[src/rtl/data_mem_bridge.sv]
// data_mem_bridge
//
// Purpose:
//   Connects the CPU core's single-cycle data-RAM port to a data memory or bus
//   slave whose latency varies. The slave uses a req/ack handshake. Only one
//   access is in flight at a time. The CPU is held on cpu_stall until that
//   access completes, and read data comes back on a register.
//
//   If the slave does not acknowledge within TIMEOUT cycles, the access is
//   aborted. The sticky bus_err flag is then set, and a read returns ERR_DATA.
//
// Optional feature (macro DATA_MEM_BRIDGE_WBUF_EN):
//   Adds a one-entry posted write buffer. A write is accepted without stalling
//   and completes in the background. Its completion returns straight to IDLE.
//   Any new access presented while that write is outstanding is stalled.
//
// Ports:
//   clk        in   1   clock, rising edge
//   rst        in   1   asynchronous reset, active low
//   cpu_ena    in   1   CPU access request this cycle
//   cpu_wea    in   4   byte write strobes, 0 = read
//   cpu_addr   in  32   byte address
//   cpu_wdata  in  32   write data
//   cpu_rdata  out 32   registered read data
//   cpu_stall  out  1   stall request to the CPU hazard logic
//   bus_err    out  1   sticky timeout flag
//   mem_req    out  1   request to the slave
//   mem_wr     out  1   1 = write
//   mem_wstrb  out  4   byte strobes
//   mem_addr   out 32   word-aligned address
//   mem_wdata  out 32   write data
//   mem_ack    in   1   slave completion pulse
//   mem_rdata  in  32   slave read data, valid with mem_ack

module data_mem_bridge #(
  parameter int unsigned TIMEOUT  = 255,
  parameter logic [31:0] ERR_DATA = 32'hDEAD_BEEF
) (
  input  logic        clk,
  input  logic        rst,
  input  logic        cpu_ena,
  input  logic [3:0]  cpu_wea,
  input  logic [31:0] cpu_addr,
  input  logic [31:0] cpu_wdata,
  output logic [31:0] cpu_rdata,
  output logic        cpu_stall,
  output logic        bus_err,
  output logic        mem_req,
  output logic        mem_wr,
  output logic [3:0]  mem_wstrb,
  output logic [31:0] mem_addr,
  output logic [31:0] mem_wdata,
  input  logic        mem_ack,
  input  logic [31:0] mem_rdata
);

  typedef enum logic [1:0] {
    ST_IDLE = 2'd0,
    ST_WAIT = 2'd1,
    ST_DONE = 2'd2
  } state_t;

  // The counter holds the number of WAIT cycles already spent. When it reaches
  // TIMEOUT-1 with no ack, mem_req has been high for exactly TIMEOUT cycles.
  localparam logic [7:0] CNT_LAST = 8'(TIMEOUT - 1);

  state_t      state_q, state_d;
  logic [7:0]  cnt_q, cnt_d;
  logic [31:0] rdata_q, rdata_d;
  logic        err_q, err_d;
  logic        req_q, req_d;
  logic        wr_q, wr_d;
  logic [3:0]  strb_q, strb_d;
  logic [31:0] addr_q, addr_d;
  logic [31:0] wdata_q, wdata_d;
  logic        accept_stall;
  logic        wait_stall;
  logic        finish_to_idle;

  // The slave is addressed by word, so the byte offset is never forwarded.
  logic unused_addr_bits;
  assign unused_addr_bits = ^cpu_addr[1:0];

`ifdef DATA_MEM_BRIDGE_WBUF_EN
  logic posted_q, posted_d;

  // A write is posted and does not stall on accept. While a posted write is
  // outstanding, the CPU is free to run and stalls only if it presents
  // another access.
  assign accept_stall   = cpu_ena && (cpu_wea == 4'h0);
  assign wait_stall     = posted_q ? cpu_ena : 1'b1;
  assign finish_to_idle = posted_q;

  always_ff @(posedge clk or negedge rst) begin
    if (!rst) posted_q <= 1'b0;
    else      posted_q <= posted_d;
  end
`else
  assign accept_stall   = cpu_ena;
  assign wait_stall     = 1'b1;
  assign finish_to_idle = 1'b0;
`endif

  always_ff @(posedge clk or negedge rst) begin
    if (!rst) begin
      state_q <= ST_IDLE;
      cnt_q   <= 8'd0;
      rdata_q <= 32'd0;
      err_q   <= 1'b0;
      req_q   <= 1'b0;
      wr_q    <= 1'b0;
      strb_q  <= 4'h0;
      addr_q  <= 32'd0;
      wdata_q <= 32'd0;
    end else begin
      state_q <= state_d;
      cnt_q   <= cnt_d;
      rdata_q <= rdata_d;
      err_q   <= err_d;
      req_q   <= req_d;
      wr_q    <= wr_d;
      strb_q  <= strb_d;
      addr_q  <= addr_d;
      wdata_q <= wdata_d;
    end
  end

  always_comb begin
    state_d   = state_q;
    cnt_d     = cnt_q;
    rdata_d   = rdata_q;
    err_d     = err_q;
    req_d     = req_q;
    wr_d      = wr_q;
    strb_d    = strb_q;
    addr_d    = addr_q;
    wdata_d   = wdata_q;
    cpu_stall = 1'b0;
`ifdef DATA_MEM_BRIDGE_WBUF_EN
    posted_d  = posted_q;
`endif

    case (state_q)
      ST_IDLE: begin
        cpu_stall = accept_stall;
        if (cpu_ena) begin
          req_d   = 1'b1;
          wr_d    = |cpu_wea;
          strb_d  = cpu_wea;
          addr_d  = {cpu_addr[31:2], 2'b00};
          wdata_d = cpu_wdata;
          cnt_d   = 8'd0;
          state_d = ST_WAIT;
`ifdef DATA_MEM_BRIDGE_WBUF_EN
          posted_d = |cpu_wea;
`endif
        end
      end

      ST_WAIT: begin
        cpu_stall = wait_stall;
        if (mem_ack || (cnt_q == CNT_LAST)) begin
          req_d   = 1'b0;
          cnt_d   = 8'd0;
          state_d = finish_to_idle ? ST_IDLE : ST_DONE;
`ifdef DATA_MEM_BRIDGE_WBUF_EN
          posted_d = 1'b0;
`endif
          // An ack in the final counted cycle still wins over the timeout.
          if (mem_ack) begin
            if (!wr_q) rdata_d = mem_rdata;
          end else begin
            err_d = 1'b1;
            if (!wr_q) rdata_d = ERR_DATA;
          end
        end else begin
          cnt_d = cnt_q + 8'd1;
        end
      end

      // The CPU is still presenting the request that just completed, so
      // cpu_ena is deliberately ignored here.
      ST_DONE: begin
        state_d = ST_IDLE;
      end

      default: begin
        state_d = ST_IDLE;
      end
    endcase
  end

  assign cpu_rdata = rdata_q;
  assign bus_err   = err_q;
  assign mem_req   = req_q;
  assign mem_wr    = wr_q;
  assign mem_wstrb = strb_q;
  assign mem_addr  = addr_q;
  assign mem_wdata = wdata_q;

endmodule

[config.mk]
export PLATFORM = asap7
export DESIGN_NAME = data_mem_bridge
export DESIGN_NICKNAME = d
export VERILOG_FILES = /design/src/rtl/data_mem_bridge.sv
export SDC_FILE = /design/constraint.sdc
export NUM_CORES = 1
export LEC_CHECK = 0
export BUFFER_PORTS_ARGS = -buffer_cell BUFx4_ASAP7_75t_R
export CORE_UTILIZATION = 51
export CORNER = TC
export DETAILED_ROUTE_END_ITERATION = 8
export GPL_TIMING_DRIVEN = 0
export PLACE_DENSITY_LB_ADDON = 0.1
export SETUP_SLACK_MARGIN = 5.0
export SLEW_MARGIN = 10
export SYNTH_ARGS = -nofsm -noshare
export SYNTH_HDL_FRONTEND = slang
export SYNTH_SLANG_ARGS = --single-unit
[constraint.sdc]
# times in ps, capacitances in fF
create_clock -name clk -period 410 [get_ports clk]
set_input_delay 61.5 -clock clk [delete_from_list [all_inputs] [get_ports clk]]
set_output_delay 61.5 -clock clk [all_outputs]
set_load 2 [all_outputs]
[asap7_excerpts/config.mk]
# Excerpt of asap7/config.mk
# The design's config.mk overrides what is set with ?=.
export DONT_USE_CELLS          = *x1p*_ASAP7* *xp*_ASAP7*
export DONT_USE_CELLS          += SDF* ICG*
export MIN_ROUTING_LAYER       ?= M2
export MIN_CLK_ROUTING_LAYER   ?= M4
export MAX_ROUTING_LAYER       ?= M7
[asap7_excerpts/tech.lef]
# Excerpt of asap7/lef/asap7_tech_1x_201209.lef
LAYER M2
  TYPE ROUTING ;
  DIRECTION HORIZONTAL ;
  WIDTH 0.018 ;
  PITCH 0.045 0.036 ;
END M2
LAYER M3
  TYPE ROUTING ;
  DIRECTION VERTICAL ;
  PITCH 0.036 ;
  WIDTH 0.018 ;
END M3
LAYER M4
  TYPE ROUTING ;
  DIRECTION HORIZONTAL ;
  PITCH 0.048 ;
  WIDTH 0.024 ;
END M4
LAYER M5
  TYPE ROUTING ;
  DIRECTION VERTICAL ;
  PITCH 0.048 ;
  WIDTH 0.024 ;
END M5
LAYER M6
  TYPE ROUTING ;
  DIRECTION HORIZONTAL ;
  PITCH 0.064 ;
  WIDTH 0.032 ;
END M6
LAYER M7
  TYPE ROUTING ;
  DIRECTION VERTICAL ;
  PITCH 0.064 ;
  WIDTH 0.032 ;
  TYPE ROUTING ;
  DIRECTION VERTICAL ;
END M7
# Excerpt of asap7/lef/asap7sc7p5t_28_R_1x_220121a.lef
SITE asap7sc7p5t
  CLASS CORE ;
  SIZE 0.054 BY 0.270 ;
END asap7sc7p5t
[asap7_excerpts/setRC.tcl]
# Excerpt of asap7/setRC.tcl
# Resistance in kohm and capacitance in fF, per um of wire. Final timing uses extracted values instead.
set_layer_rc -layer M2 -resistance 4.62311E-02 -capacitance 1.84542E-01
set_layer_rc -layer M3 -resistance 3.63251E-02 -capacitance 1.53955E-01
set_layer_rc -layer M4 -resistance 2.03083E-02 -capacitance 1.89434E-01
set_layer_rc -layer M5 -resistance 1.93005E-02 -capacitance 1.71593E-01
set_layer_rc -layer M6 -resistance 1.18619E-02 -capacitance 1.76146E-01
set_layer_rc -layer M7 -resistance 1.25311E-02 -capacitance 1.47030E-01
set_wire_rc -signal -resistance 3.23151E-02 -capacitance 1.73323E-01
set_wire_rc -clock -resistance 5.13971E-02 -capacitance 1.44549E-01
[asap7_excerpts/cells.lib]
/* An excerpt, not the whole library; the values are those that the flow read. It holds, for a
   selection of cell families, the type with the most instances after synthesis (run 1). Some cells
   of the worst setup path after layout (run 1) are included. Delay tables are given for some arcs
   of that path. The other tables are samples, cut to their first index points. All files have the
   units and conditions of the first. Other cells, attributes and tables are omitted. */
/* asap7/lib/NLDM/asap7sc7p5t_AO_RVT_TT_nldm_211120.lib.gz */
library (asap7sc7p5t_AO_RVT_TT_nldm_211120) {
  delay_model : table_lookup;
  capacitive_load_unit (1,ff);
  leakage_power_unit : "1pW";
  time_unit : "1ps";
  voltage_unit : "1V";
  input_threshold_pct_fall : 50;
  input_threshold_pct_rise : 50;
  nom_temperature : 25;
  nom_voltage : 0.7;
  output_threshold_pct_fall : 50;
  output_threshold_pct_rise : 50;
  slew_lower_threshold_pct_fall : 10;
  slew_lower_threshold_pct_rise : 10;
  slew_upper_threshold_pct_fall : 90;
  slew_upper_threshold_pct_rise : 90;
  operating_conditions (PVT_0P7V_25C) {
    process : 1;
    temperature : 25;
    voltage : 0.7;
  }
  lu_table_template (delay_template_7x7_x1) {
    variable_1 : input_net_transition;
    variable_2 : total_output_net_capacitance;
  }
  power_lut_template (power_template_7x7_x1) {
    variable_1 : input_transition_time;
    variable_2 : total_output_net_capacitance;
  }
  cell (AO21x1_ASAP7_75t_R) {
    area : 0.08748;
    leakage_power () {
      value : 121.333;
    }
    pin (Y) {
      direction : output;
      function : "(A1 * A2) + (B)";
      internal_power () {
        related_pin : "B";
        when : "(!A1 * !A2)";
        rise_power (power_template_7x7_x1) {
          index_1 ("5, 10, 20");
          index_2 ("0.72, 1.44, 2.88");
          values ( \
            "0.101072, 0.105126, 0.108445", \
            "0.096912, 0.100737, 0.104178", \
            "0.092836, 0.0960597, 0.100402" \
          );
        }
      }
    }
    pin (A1) {
      direction : input;
      capacitance : 0.556025;
    }
    pin (A2) {
      direction : input;
      capacitance : 0.57002;
    }
    pin (B) {
      direction : input;
      capacitance : 0.570737;
    }
  }
  cell (AOI21x1_ASAP7_75t_R) {
    area : 0.11664;
    pin (Y) {
      direction : output;
      function : "(!A1 * !B) + (!A2 * !B)";
      timing () {
        related_pin : "A2";
        timing_sense : negative_unate;
        timing_type : combinational;
        cell_rise (delay_template_7x7_x1) {
          index_1 ("5, 10, 20, 40, 80, 160, 320");
          index_2 ("0.36, 0.72, 1.44, 2.88, 5.76, 11.52, 23.04");
          values ( \
            "8.81627, 10.2534, 13.0825, 18.6841, 29.846, 52.1161, 96.6249", \
            "10.205, 11.6247, 14.4887, 20.0967, 31.2791, 53.5571, 98.0454", \
            "12.4691, 14.1163, 17.1697, 22.8172, 33.9947, 56.2696, 100.784", \
            "15.6743, 17.6764, 21.3561, 27.8388, 39.3208, 61.6117, 106.311", \
            "20.0445, 22.7222, 27.3163, 35.4464, 48.9634, 72.4076, 117.14", \
            "26.1347, 29.6034, 35.6474, 46.218, 63.007, 91.2883, 138.723", \
            "35.3782, 39.8761, 47.9934, 61.3944, 83.2175, 118.549, 175.997" \
          );
        }
      }
    }
    pin (A1) {
      direction : input;
      capacitance : 1.11252;
    }
    pin (A2) {
      direction : input;
      capacitance : 0.963289;
    }
    pin (B) {
      direction : input;
      capacitance : 1.13437;
    }
  }
}
/* asap7/lib/NLDM/asap7sc7p5t_INVBUF_RVT_TT_nldm_220122.lib.gz */
library (asap7sc7p5t_INVBUF_RVT_TT_nldm_211120) {
  cell (INVx1_ASAP7_75t_R) {
    area : 0.04374;
    leakage_power () {
      value : 51.1588;
    }
    pin (Y) {
      direction : output;
      function : "!A";
    }
    pin (A) {
      direction : input;
      capacitance : 0.619928;
    }
  }
}
/* asap7/lib/NLDM/asap7sc7p5t_SEQ_RVT_TT_nldm_220123.lib */
library (asap7sc7p5t_SEQ_RVT_TT_nldm_220123) {
  power_lut_template (passive_power_template_7x1) {
    variable_1 : input_transition_time;
  }
  cell (DFFASRHQNx1_ASAP7_75t_R) {
    area : 0.37908;
    leakage_power () {
      value : 288.555;
    }
    pin (QN) {
      direction : output;
      function : "IQN";
    }
    pin (CLK) {
      direction : input;
      capacitance : 0.462899;
      internal_power () {
        when : "(!D * !RESETN * !SETN * !QN)";
        rise_power (passive_power_template_7x1) {
          index_1 ("5, 10");
          values ( \
            "0.267014, 0.264108" \
          );
        }
      }
    }
    pin (D) {
      direction : input;
      capacitance : 0.561679;
    }
    pin (RESETN) {
      direction : input;
      capacitance : 0.73979;
    }
    pin (SETN) {
      direction : input;
      capacitance : 1.07945;
    }
    ff (IQN,IQNN) {
      clear : "!SETN";
      clocked_on : "CLK";
      next_state : "!D";
      preset : "!RESETN";
    }
  }
}
/* asap7/lib/NLDM/asap7sc7p5t_SIMPLE_RVT_TT_nldm_211120.lib.gz */
library (asap7sc7p5t_SIMPLE_RVT_TT_nldm_211120) {
  lu_table_template (delay_template_7x7_x1) {
    variable_1 : input_net_transition;
    variable_2 : total_output_net_capacitance;
  }
  cell (AND2x2_ASAP7_75t_R) {
    area : 0.08748;
    leakage_power () {
      value : 149.786;
    }
    pin (Y) {
      direction : output;
      function : "(A * B)";
    }
    pin (A) {
      direction : input;
      capacitance : 0.483326;
    }
    pin (B) {
      direction : input;
      capacitance : 0.526322;
    }
  }
  cell (OR5x1_ASAP7_75t_R) {
    area : 0.11664;
    pin (Y) {
      direction : output;
      function : "(A) + (B) + (C) + (D) + (E)";
      timing () {
        related_pin : "E";
        timing_sense : positive_unate;
        timing_type : combinational;
        cell_fall (delay_template_7x7_x1) {
          index_1 ("5, 10, 20, 40, 80, 160, 320");
          index_2 ("0.72, 1.44, 2.88, 5.76, 11.52, 23.04, 46.08");
          values ( \
            "45.4282, 49.9858, 57.2298, 69.0952, 89.6148, 127.793, 202.651", \
            "46.5301, 51.051, 58.3369, 70.1981, 90.7104, 128.885, 203.747", \
            "48.4148, 52.9409, 60.2208, 72.0801, 92.6114, 130.787, 205.631", \
            "51.6454, 56.1852, 63.4548, 75.3126, 95.836, 134.026, 208.878", \
            "56.4926, 61.1164, 68.4875, 80.4544, 101.062, 139.182, 214.048", \
            "62.7173, 67.5539, 75.1443, 87.3886, 108.389, 146.953, 221.826", \
            "71.0968, 76.2651, 84.3625, 97.1768, 118.579, 157.382, 232.573" \
          );
        }
      }
    }
    pin (A) {
      direction : input;
      capacitance : 0.516661;
    }
    pin (B) {
      direction : input;
      capacitance : 0.469667;
    }
    pin (C) {
      direction : input;
      capacitance : 0.468006;
    }
    pin (D) {
      direction : input;
      capacitance : 0.468636;
    }
    pin (E) {
      direction : input;
      capacitance : 0.505944;
    }
  }
}
======== Word level (Yosys, flattened, before mapping) ========
Index checks and enable logic that the tools add are counted.
cells by class
  $add $sub $neg .......................... 1
  equal/unequal tests ..................... 4
  mux-type cells .......................... 13
  bitwise gates (word level) .............. 2
  reductions and logical operators ........ 10
operator list
  cell                   count
  $mux W32               3
  $mux W8                2
  $pmux W8 S2            1
  $reduce_and A3 Y1      3
  $add A8 B1 Y8 const B  1
  $eq A8 B8 Y1 const B   1
  $reduce_and A2 Y1      3
  $mux W2                2
  $ne A2 B2 Y1 const B   2
  $pmux W1 S2            2
  $pmux W2 S2            1
  $reduce_or A4 Y1       1
  $eq A2 B1 Y1 const B   1
  $logic_not A2 Y1       1
  $mux W1                2
  $not A1 Y1             2
  $reduce_bool A2 Y1     1
  $logic_or A1 B1 Y1     1
storage, ports and cells
  bits in registers ....................... 111
  output and inout port bits .............. 104

======== Depth between registers and ports, before layout ========
Gate-level depths: netlist (run 1).
  depth in word-level cells ............... 4
  gate-level depth with buffers ........... 7

======== Least setup slack after synthesis (run 1) ========
No wires, ideal clock.
  path kind ............................... reg2reg
  start point ............................. reg cnt_q[3]
  end point ............................... reg rdata_q[0], in the netlist cpu_rdata[0]
  arrival ................................. 273.4 ps
  required time ........................... 386.0 ps
  setup slack ............................. 112.6 ps
  cell stages (with the launch flop) ...... 6
  path buffers ............................ 1
  path through ............................ DFFASRHQNx1 -> OR4x1 -> OR5x1 -> AO21x2 -> BUFx3 -> AOI21x1
on the way
  cells in the longest elaborated chain, start to end .. 3
RTL lines
  element                             RTL line  source
  start, declared                     68        logic [7:0] cnt_q, cnt_d;
  start signal, assigned              117       cnt_q <= cnt_d;
  $eq A8 B8 Y1                        162       if (mem_ack || (cnt_q == CNT_LAST)) begin
  $logic_or A1 B1 Y1                  162
  $reduce_and A3 Y1 (no source line)  -
  end signal, assigned                118       rdata_q <= rdata_d;
  end, declared                       69        logic [31:0] rdata_q, rdata_d;
Every way passes these cells.
A chain may end at the register's enable or synchronous reset.

======== Worst setup path in the final report (run 1) ========
Same ends and word-level chain as after synthesis.

======== Cells and area after synthesis (run 1), for the excerpt's cell types ========
instances and area
  cell type                      count  area of all instances (um^2)
  DFFASRHQNx1                    111    42.078
  INVx1                          109    4.768
  AO21x1                         71     6.211
  AND2x2                         69     6.036
  AOI21x1                        24     2.799
  OR5x1                          2      0.233
  types not in the excerpt (19)  91     8.456
  total                          477    70.582

======== Slew, load and delay along the final worst setup path (run 1) ========
With extracted wires. A load is pins plus wire; the timer also models wire resistance, so a delay can differ from the table's value at that load.
start of the path
  path kind ............................... reg2reg
  launch clock arrival .................... 66.4 ps
arc by arc
  cell type    pins     transitions  wire delay to the input (ps)  input slew (ps)  fanout  load (fF)  cell delay (ps)  arrival at the output (ps)
  DFFASRHQNx1  CLK->QN  rise->fall   0.0                           29.3             6       4.93       84.1             150.5
  OR4x1        B->Y     fall->fall   0.7                           54.3             4       3.34       57.2             208.4
  OR5x1        E->Y     fall->fall   0.5                           33.5             6       4.29       67.9             276.9
  AO21x2       A2->Y    fall->fall   0.2                           43.2             5       4.28       40.6             317.6
  BUFx3        A->Y     fall->fall   0.8                           22.4             10      11.06      33.4             351.9
  AOI21x1      A2->Y    fall->rise   2.9                           32.9             1       0.69       16.3             371.0
at the end point
  arrival ................................. 371.1 ps
  required time ........................... 458.8 ps
  setup slack ............................. 87.7 ps

==> flow_summary.yaml, run 1 <==
synthesis:
  synth.top_cell.area_share: 0.596
  synth.top_cells.by_count: "DFFASRHQNx1, INVx1, AO21x1"
  yosysWarnings: 1
  syn_area_um2: 70.6
  ys_ff_latch: 111
  avgSynthCellArea_um2: 0.148
  synthDistinctLibCells: 25
  synth_most_common_cell: "DFFASRHQNx1"
  synth_area_leaders: "DFFASRHQNx1, AO21x1, AND2x2"
  synth_top_area_cell: "DFFASRHQNx1"
  async_reset_ff_frac: 1.00
  synth_seq_area_share: 0.596
  syn-instance-count: 477
  synthFlopType: "DFFASRHQNx1"
sta:
  maxSlewHeadroom: 0.631
  fin_setup_tns_ps: 0
  worst_slack_ps: 87.7
  post-route-period-util: 0.786
  fmax_mhz: 3100
  final-hold-violation-count: 0
  finalCriticalPeriod_ps: 322
  tightest_slew_ps: 118
  slew_violations: 0
  rsz0062_at_grt: "false"
  hold_slack_ps: 2.05
  finClkSkew_ps: 4.63
  setup_viol: 0
floorplan:
  rows: 43
  dieArea_um2: 189
  initial_utilization: 0.519
  die_y_um: 13.8
  core-area_um2: 136
  dieWidth_um: 13.8
  io_pins: 208
job:
  cap_violations: 0
placed_design:
  gp_congestion: 0.557
  port_buffers: 202
  place_hpwl_um: 1220
  dp.cells: 876
  place_ws_ps: 89.5
grt:
  grt_max_degree: 112
  grt-ovfl-total: 0
  first_global_vias: 5042
  track_usage: 0.102
  grt_pass1_wl_um: 2480
route:
  num_vias: 5270
  drtPass1Iterations: 4
  drc: 0
  wl_um: 1560
  vias_per_cell: 5.89
  wl_per_cell_um: 1.74
  first_iter_violations: 121
  ant_nets: 0
setup_path:
  worstPathArrival_ps: 371
  critPathMaxFanout: 10
  critPathCaptureType: "flip-flop"
  crit_type: "flip-flop to flip-flop"
  setup.worst_path.start_class: "flip-flop"
  worstPathRequired_ps: 459
layout:
  n_antenna_cell: 0
  utilization: 0.742
  drive_above_1_share: 0.401
  instances_no_fill: 894
  synthToLayoutAreaGrowth_pct: 43.0
  layout.nets: 907
hold_path:
  hp-class: "primary input to async pin"
clocking:
  cts_buffer_depth: 2
  clock_latency_ps: 66
  cts_tree: "built"
  cts_sinks: 111
  cts.repair.resized: 0
  path_clk_slew_ps: 30
  h-tree-depth: 3
  numCtsBuffers: 9
  cts_setup_buffers: 0
  root_buffer: "BUFx4"
  hold_buffers: 0
outcome:
  status: "complete, no violations"
power_and_ir_drop:
  p_leak_uw: 0.0750
  power_density_nw_per_um2: 13100
  peakVddDrop_v: 0.00536
-- logic make-up (layout without fill, tap and decap cells) --
group           Yosys count  in the layout  share of synthesized area
flops                   111            111                      0.596
other cells               2            113                    0.00124
xor+xnor                  1              1                    0.00227
compound gates          116            116                      0.164
buf+inv                 133            353                     0.0938
simple gates            114            114                      0.143
-- layer usage --
layer	routed length, um	track usage	share of wire	up-vias
M6	0	0	0	0
M1	-	-	-	1999
M5	111	0.0508	0.071	0
M3	715	0.191	0.46	417
M4	206	0.0439	0.13	128
M2	526	0.222	0.34	2726
M7	0	0	0	-
-- power breakdown --
part           internal, uW  switching, uW  leakage (uW)  total, uW
registers               485           58.2        0.0193        543
logic                   334            276        0.0536        610
clock network          73.0           97.9       0.00215        171
-- cell type report --
class                      instances  area [um^2]
sequential                       111         42.1
clock inverter                     2        0.146
timing repair buffer             204         21.3
fill                             739         35.1
tap                               86         2.51
multi-input combinational        231         21.8
inverter                         109         4.77
clock buffer                      14         1.62
tie                              113         4.94
buffer                            24         1.85
-- flip-flops by register name, indices dropped and copies added (netlist names) --
| name | flops |
|---|---|
| mem_addr | 30 |
| mem_wr | 1 |
| cpu_rdata | 32 |
| mem_req | 1 |
| mem_wdata | 32 |
| bus_err | 1 |
| state_q | 2 |
| cnt_q | 8 |
| mem_wstrb | 4 |
-- metrics by stage --
stage                     power, uW  instance area [um^2]
after floorplan                 870                  75.4
after global placement         1160                  98.6
after detailed placement       1160                  98.6
after CTS                      1330                   100
after global routing           1370                   101
final                          1320                   101
-- worst paths after layout --
check	startpoint	slack, ps	end	cells after the start
setup / recovery	cnt_q[3]	88	cpu_rdata[0]	5
hold / removal	rst	2	mem_addr[7]	1
setup reg to reg	cnt_q[3]	88	cpu_rdata[0]	5
hold reg to reg	bus_err	54	bus_err	1
max in group asynchronous	rst	281	mem_wdata[23]	3
min in group clk	mem_rdata[11]	17	cpu_rdata[11]	3
-- placed cells by master (no fill, tap or decap), types with 5 or more instances in the layout --
cell         netlist  final
BUFx4              0    211
DFFASRHQNx1      111    111
TIEHIx1            1    111
INVx1            109    109
AO21x1            71     71
AND2x2            69     69
NOR2x1            24     24
AOI21x1           24     24
BUFx2             21     23
AO32x1             8      8
AND3x1             6      6
OR3x1              5      5
-- critical path, cell delays in order, from the launching register on --
cell and delay (ps):
DFFASRHQNx1 84, OR4x1 57, OR5x1 68, AO21x2 41, BUFx3 33, AOI21x1 16
(Power assumes the default switching activity.)
==> inputs of run 2 (changes only) <==
- CORE_UTILIZATION: 51 -> 46
- clock period: 410 -> 265 ps (I/O delays scaled with it)
==> run 2 against run 1 <==
  * The flow now finishes with violations (negative setup slack)
  * Clock power is 69% higher
  * Clock-buffer cell count is 1 higher
  * Combinational power up 59%
  * Largest cell class unchanged
  * Clock skew is 0.43 ps higher
  * Cell area rose by 4.5%
==> flow_summary.yaml, run 2 (synthesized netlist as in run 1, its figures left out) <==
job:
  cap_violations: 0
power_and_ir_drop:
  clockPowerShare: 0.138
  internal_power_uw: 1420
  switchingPower_uw: 676
  peakVddDrop_v: 0.00495
  p_leak_uw: 0.0814
  swShare: 0.322
  fin_total_pwr_uw: 2100
  power_density_nw_per_um2: 19900
  p_comb_frac: 0.463
  p_seq_frac: 0.400
floorplan:
  dieArea_um2: 207
  die_y_um: 14.4
  dieWidth_um: 14.4
  rows: 45
  initial_utilization: 0.472
  io_pins: 208
  core-area_um2: 150
sta:
  setup_viol: 34
  finClkSkew_ps: 5.06
  tightest_slew_ps: 70.5
  post-route-period-util: 1.04
  rsz0062_at_grt: "true"
  slew_violations: 0
  final-hold-violation-count: 0
  worst_slack_ps: -10.9
  maxSlewHeadroom: 0.780
  finalCriticalPeriod_ps: 276
  fmax_mhz: 3620
layout:
  final_cell_mix: "BUFx4, DFFASRHQNx1, TIEHIx1"
  drive_above_1_share: 0.438
  n_antenna_cell: 0
  synthToLayoutAreaGrowth_pct: 49.5
  layout.nets: 955
  instances_no_fill: 946
  final_common_cell: "BUFx4"
  utilization: 0.706
placed_design:
  dp.cells: 880
  port_buffers: 202
  place_hpwl_um: 1240
  place_ws_ps: -47.3
  gp_congestion: 0.594
clocking:
  clock_latency_ps: 67
  numCtsBuffers: 9
  cts_sinks: 111
  path_clk_slew_ps: 29
  cts_buffer_depth: 2
  root_buffer: "BUFx4"
  h-tree-depth: 3
  cts_tree: "built"
route:
  num_vias: 5473
  ant_nets: 0
  vias_per_cell: 5.79
  drtPass1Iterations: 3
  wl_per_cell_um: 1.72
  wl_um: 1630
  first_iter_violations: 190
  drc: 0
setup_path:
  crit_type: "flip-flop to flip-flop"
  critPathMaxFanout: 10
  worstPathArrival_ps: 337
  critPathCaptureType: "flip-flop"
  worstPathRequired_ps: 326
  setup.worst_path.start_class: "flip-flop"
hold_path:
  hp-class: "primary input to async pin"
grt:
  grt-ovfl-total: 0
  track_usage: 0.0967
  first_global_vias: 5362
  grt_max_degree: 112
  grt_pass1_wl_um: 2590
outcome:
  failed_checks: "negative setup slack"
  status: "complete, but fails checks"
## run 2: timing repair
| action | 4_1_cts | 5_1_grt |
|---|---|---|
| endpoints found under the setup margin | 73 | 69 |
| setup buffers | 12 | 2 |
| endpoints found under the hold margin | 31 | 14 |
| hold buffers | 31 | 3 |
| gates resized for setup | 7 | 3 |
| pin swaps | 4 | 2 |
## run 2: critical path: stages (launching register included)
cell	delay, ps
DFFASRHQNx1	67
OR4x1	48
OR5x1	54
AO21x2	41
BUFx6f	27
AO32x1	33
## run 2: power by group through the flow
stage          Clock [uW]  Combinational [uW]  Sequential, uW
2_1_floorplan           0                 501             845
3_3_place_gp            0                 939             854
3_5_place_dp            0                 946             858
4_1_cts               292                 970             840
5_1_grt               307                1010             849
6_report              289                 971             838
## run 2: cell type report
cell class | instances | area [um^2]
repair buffers | 252 | 25.2
clock inverters | 1 | 0.0729
multi-input cells | 231 | 21.8
well taps | 90 | 2.62
fillers | 814 | 44.0
tie cells | 113 | 4.94
plain buffers | 24 | 2.08
clock buffers | 15 | 1.92
flip-flops and latches | 111 | 42.1
inverters | 109 | 4.78
## run 2: final timing paths
kind | from | endpoint | slack [ps] | cells after the start
min reg2reg | bus_err | bus_err | 52 | 1
max in group asynchronous | rst | cpu_rdata[14] | 195 | 4
max reg2reg | cnt_q[4] | cpu_rdata[20] | -11 | 5
min | rst | mem_addr[2] | 6 | 3
max | cnt_q[4] | cpu_rdata[20] | -11 | 5
min in group clk | mem_ack | cpu_rdata[4] | 6 | 2
## run 2: layer usage
layer	part of all wire	GRT usage	up-vias	routed length, um
M1	-	-	2095	-
M2	0.36	0.213	2879	587
M3	0.46	0.177	366	745
M4	0.11	0.0375	133	172
M5	0.077	0.0539	0	126
M6	0	0	0	0
M7	0	0	-	0
## run 2: metrics by stage
stage / area (um^2) / TNS (ps) / hold WS (ps)
CTS: 104 / -284 / 0.0959
global route: 106 / -499 / 0.974
finish: 106 / -248 / 5.82
floorplan: 75.6 / -684 / 18.6
detailed placement: 98.8 / -1795 / 55.5
global placement: 98.8 / -1569 / 55.3
==> inputs of run 3 (changes only) <==
- CTS_BUF_LIST: default -> BUFx16f_ASAP7_75t_R
- SLEW_MARGIN: 10 -> default
==> run 3 against run 2 <==
  * The run still ends with negative setup slack unresolved
  * Non-clock buffer count decreased by 33
  * Clock skew increased by 0.48 ps
  * Critical path type unchanged
  * Cell area decreased by 0.88%
  * Global-route usage decreased by 0.19 points
  * Largest cell class unchanged
  * Highest routed layer unchanged
  * Largest power group unchanged
==> flow_summary.yaml, run 3 (synthesized netlist as in run 1, its figures left out) <==
setup_path:
  cp_cell_sequence: "OR4x1 -> OR5x1 -> AO21x2 -> BUFx6f -> AO32x1"
  critPathMaxFanout: 10
  worstPathArrival_ps: 318
  worstPathRequired_ps: 306
  crit_type: "flip-flop to flip-flop"
  setup.worst_path.start_class: "flip-flop"
  r2r_cells: 5
  slowest_delay_ps: 62
  path_buf_inv: 1
  cp_num_cells: 5
  critPathCaptureType: "flip-flop"
  crit_family: "simple AND/OR/NAND/NOR gates"
  critPathSlowestCell: "DFFASRHQNx1"
layout:
  finalInstanceArea_um2: 105
  n_antenna_cell: 0
  layout.nets: 922
  drive_above_1_share: 0.416
  synthToLayoutAreaGrowth_pct: 48.2
  instances_no_fill: 913
  final_cell_mix: "BUFx4, DFFASRHQNx1, TIEHIx1"
  final_common_cell: "BUFx4"
  fill_cells: 808
route:
  top_layer_used: "M5"
  wl_m3_um: 722
  drc: 0
  vias_per_cell: 5.86
  wl_um: 1610
  ant_nets: 0
  drtPass1Iterations: 4
  first_iter_violations: 143
  wl_per_cell_um: 1.76
  wl_m2_um: 582
  num_vias: 5351
  dr_wl_m4_um: 172
floorplan:
  initial_utilization: 0.472
  dieArea_um2: 207
  io_pins: 208
  rows: 45
  core-area_um2: 150
  dieWidth_um: 14.4
  die_y_um: 14.4
grt:
  grt-ovfl-total: 0
  grt_pass1_wl_um: 2520
  first_global_vias: 5169
  track_usage: 0.0948
  grt_max_degree: 112
sta:
  post-route-period-util: 1.05
  slew_violations: 0
  finalCriticalPeriod_ps: 277
  setup_viol: 37
  finClkSkew_ps: 5.54
  rsz0062_at_grt: "true"
  worst_slack_ps: -12.5
  fmax_mhz: 3600
  tightest_slew_ps: 79.8
  final-hold-violation-count: 0
  maxSlewHeadroom: 0.751
power_and_ir_drop:
  swShare: 0.315
  clockPowerShare: 0.188
  p_seq_frac: 0.379
  peakVddDrop_v: 0.00606
  p_comb_frac: 0.433
  switchingPower_uw: 703
  fin_total_pwr_uw: 2230
  power_density_nw_per_um2: 21300
  p_leak_uw: 0.0818
  internal_power_uw: 1530
clocking:
  h-tree-depth: 3
  cts_buffer_depth: 2
  cts_tree: "built"
  cts_sinks: 111
  clock_latency_ps: 50
  root_buffer: "BUFx16f"
  numCtsBuffers: 9
  path_clk_slew_ps: 13
placed_design:
  gp_congestion: 0.594
  port_buffers: 202
  dp.cells: 880
  place_hpwl_um: 1240
  dpl_cell_area_um2: 98.8
outcome:
  status: "complete, but fails checks"
  failed_checks: "negative setup slack"
job:
  cap_violations: 0
hold_path:
  hp-class: "primary input to async pin"
## run 3: routing by layer
metal  vias to the layer above  global-route usage
M1                        2029                   -
M2                        2796               0.208
M3                         386               0.172
M4                         140              0.0364
M5                           0              0.0557
M6                           0                   0
M7                           -                   0
## run 3: metrics by stage
| stage | TNS [ps] | utilization | hold slack [ps] | setup slack, ps |
|---|---|---|---|---|
| finish | -325 | 0.699 | 7.52 | -12.5 |
| floorplan | -684 | - | 18.6 | -22.3 |
| global placement | -1569 | 0.660 | 55.3 | -43.8 |
| CTS | -223 | 0.689 | 17.7 | -9.57 |
| global route | -555 | 0.699 | 6.13 | -19.2 |
| detailed placement | -1795 | 0.660 | 55.5 | -47.3 |
## run 3: path summary, 6_finish.rpt
| path | startpoint | endpoint | slack (ps) |
|---|---|---|---|
| min in group clk | mem_rdata[12] | cpu_rdata[12] | 20 |
| max in group asynchronous | rst | cpu_rdata[2] | 137 |
| setup reg to reg | cnt_q[4] | cpu_rdata[20] | -12 |
| setup / recovery | cnt_q[4] | cpu_rdata[20] | -12 |
| hold / removal | rst | mem_wdata[21] | 8 |
| hold reg to reg | bus_err | bus_err | 56 |
## run 3: power groups by stage
stage,clock (uW),combinational [uW],sequential [uW]
detailed placement,0,946,858
floorplan,0,501,845
finish,420,967,846
CTS,425,957,848
global placement,0,939,854
global route,441,1010,857
## run 3: final cells by class
| class | count | area (um^2) | area share |
|---|---|---|---|
| buffer | 24 | 2.03 | 0.0194 |
| clock buffer | 9 | 2.89 | 0.0276 |
| clock inverter | 7 | 0.408 | 0.00390 |
| inverter | 109 | 4.78 | 0.0457 |
| multi-input combinational | 231 | 22.0 | 0.210 |
| sequential | 111 | 42.1 | 0.402 |
| tap | 90 | 2.62 | 0.0251 |
| tie | 113 | 4.94 | 0.0472 |
| timing repair buffer | 219 | 22.9 | 0.219 |
## run 3: what timing repair did
action	in CTS	in global routing
setup buffers	9	5
pin swaps	5	4
hold endpoints to repair	0	9
hold buffers	0	1
setup endpoints to repair	73	58
resized for setup	5	6
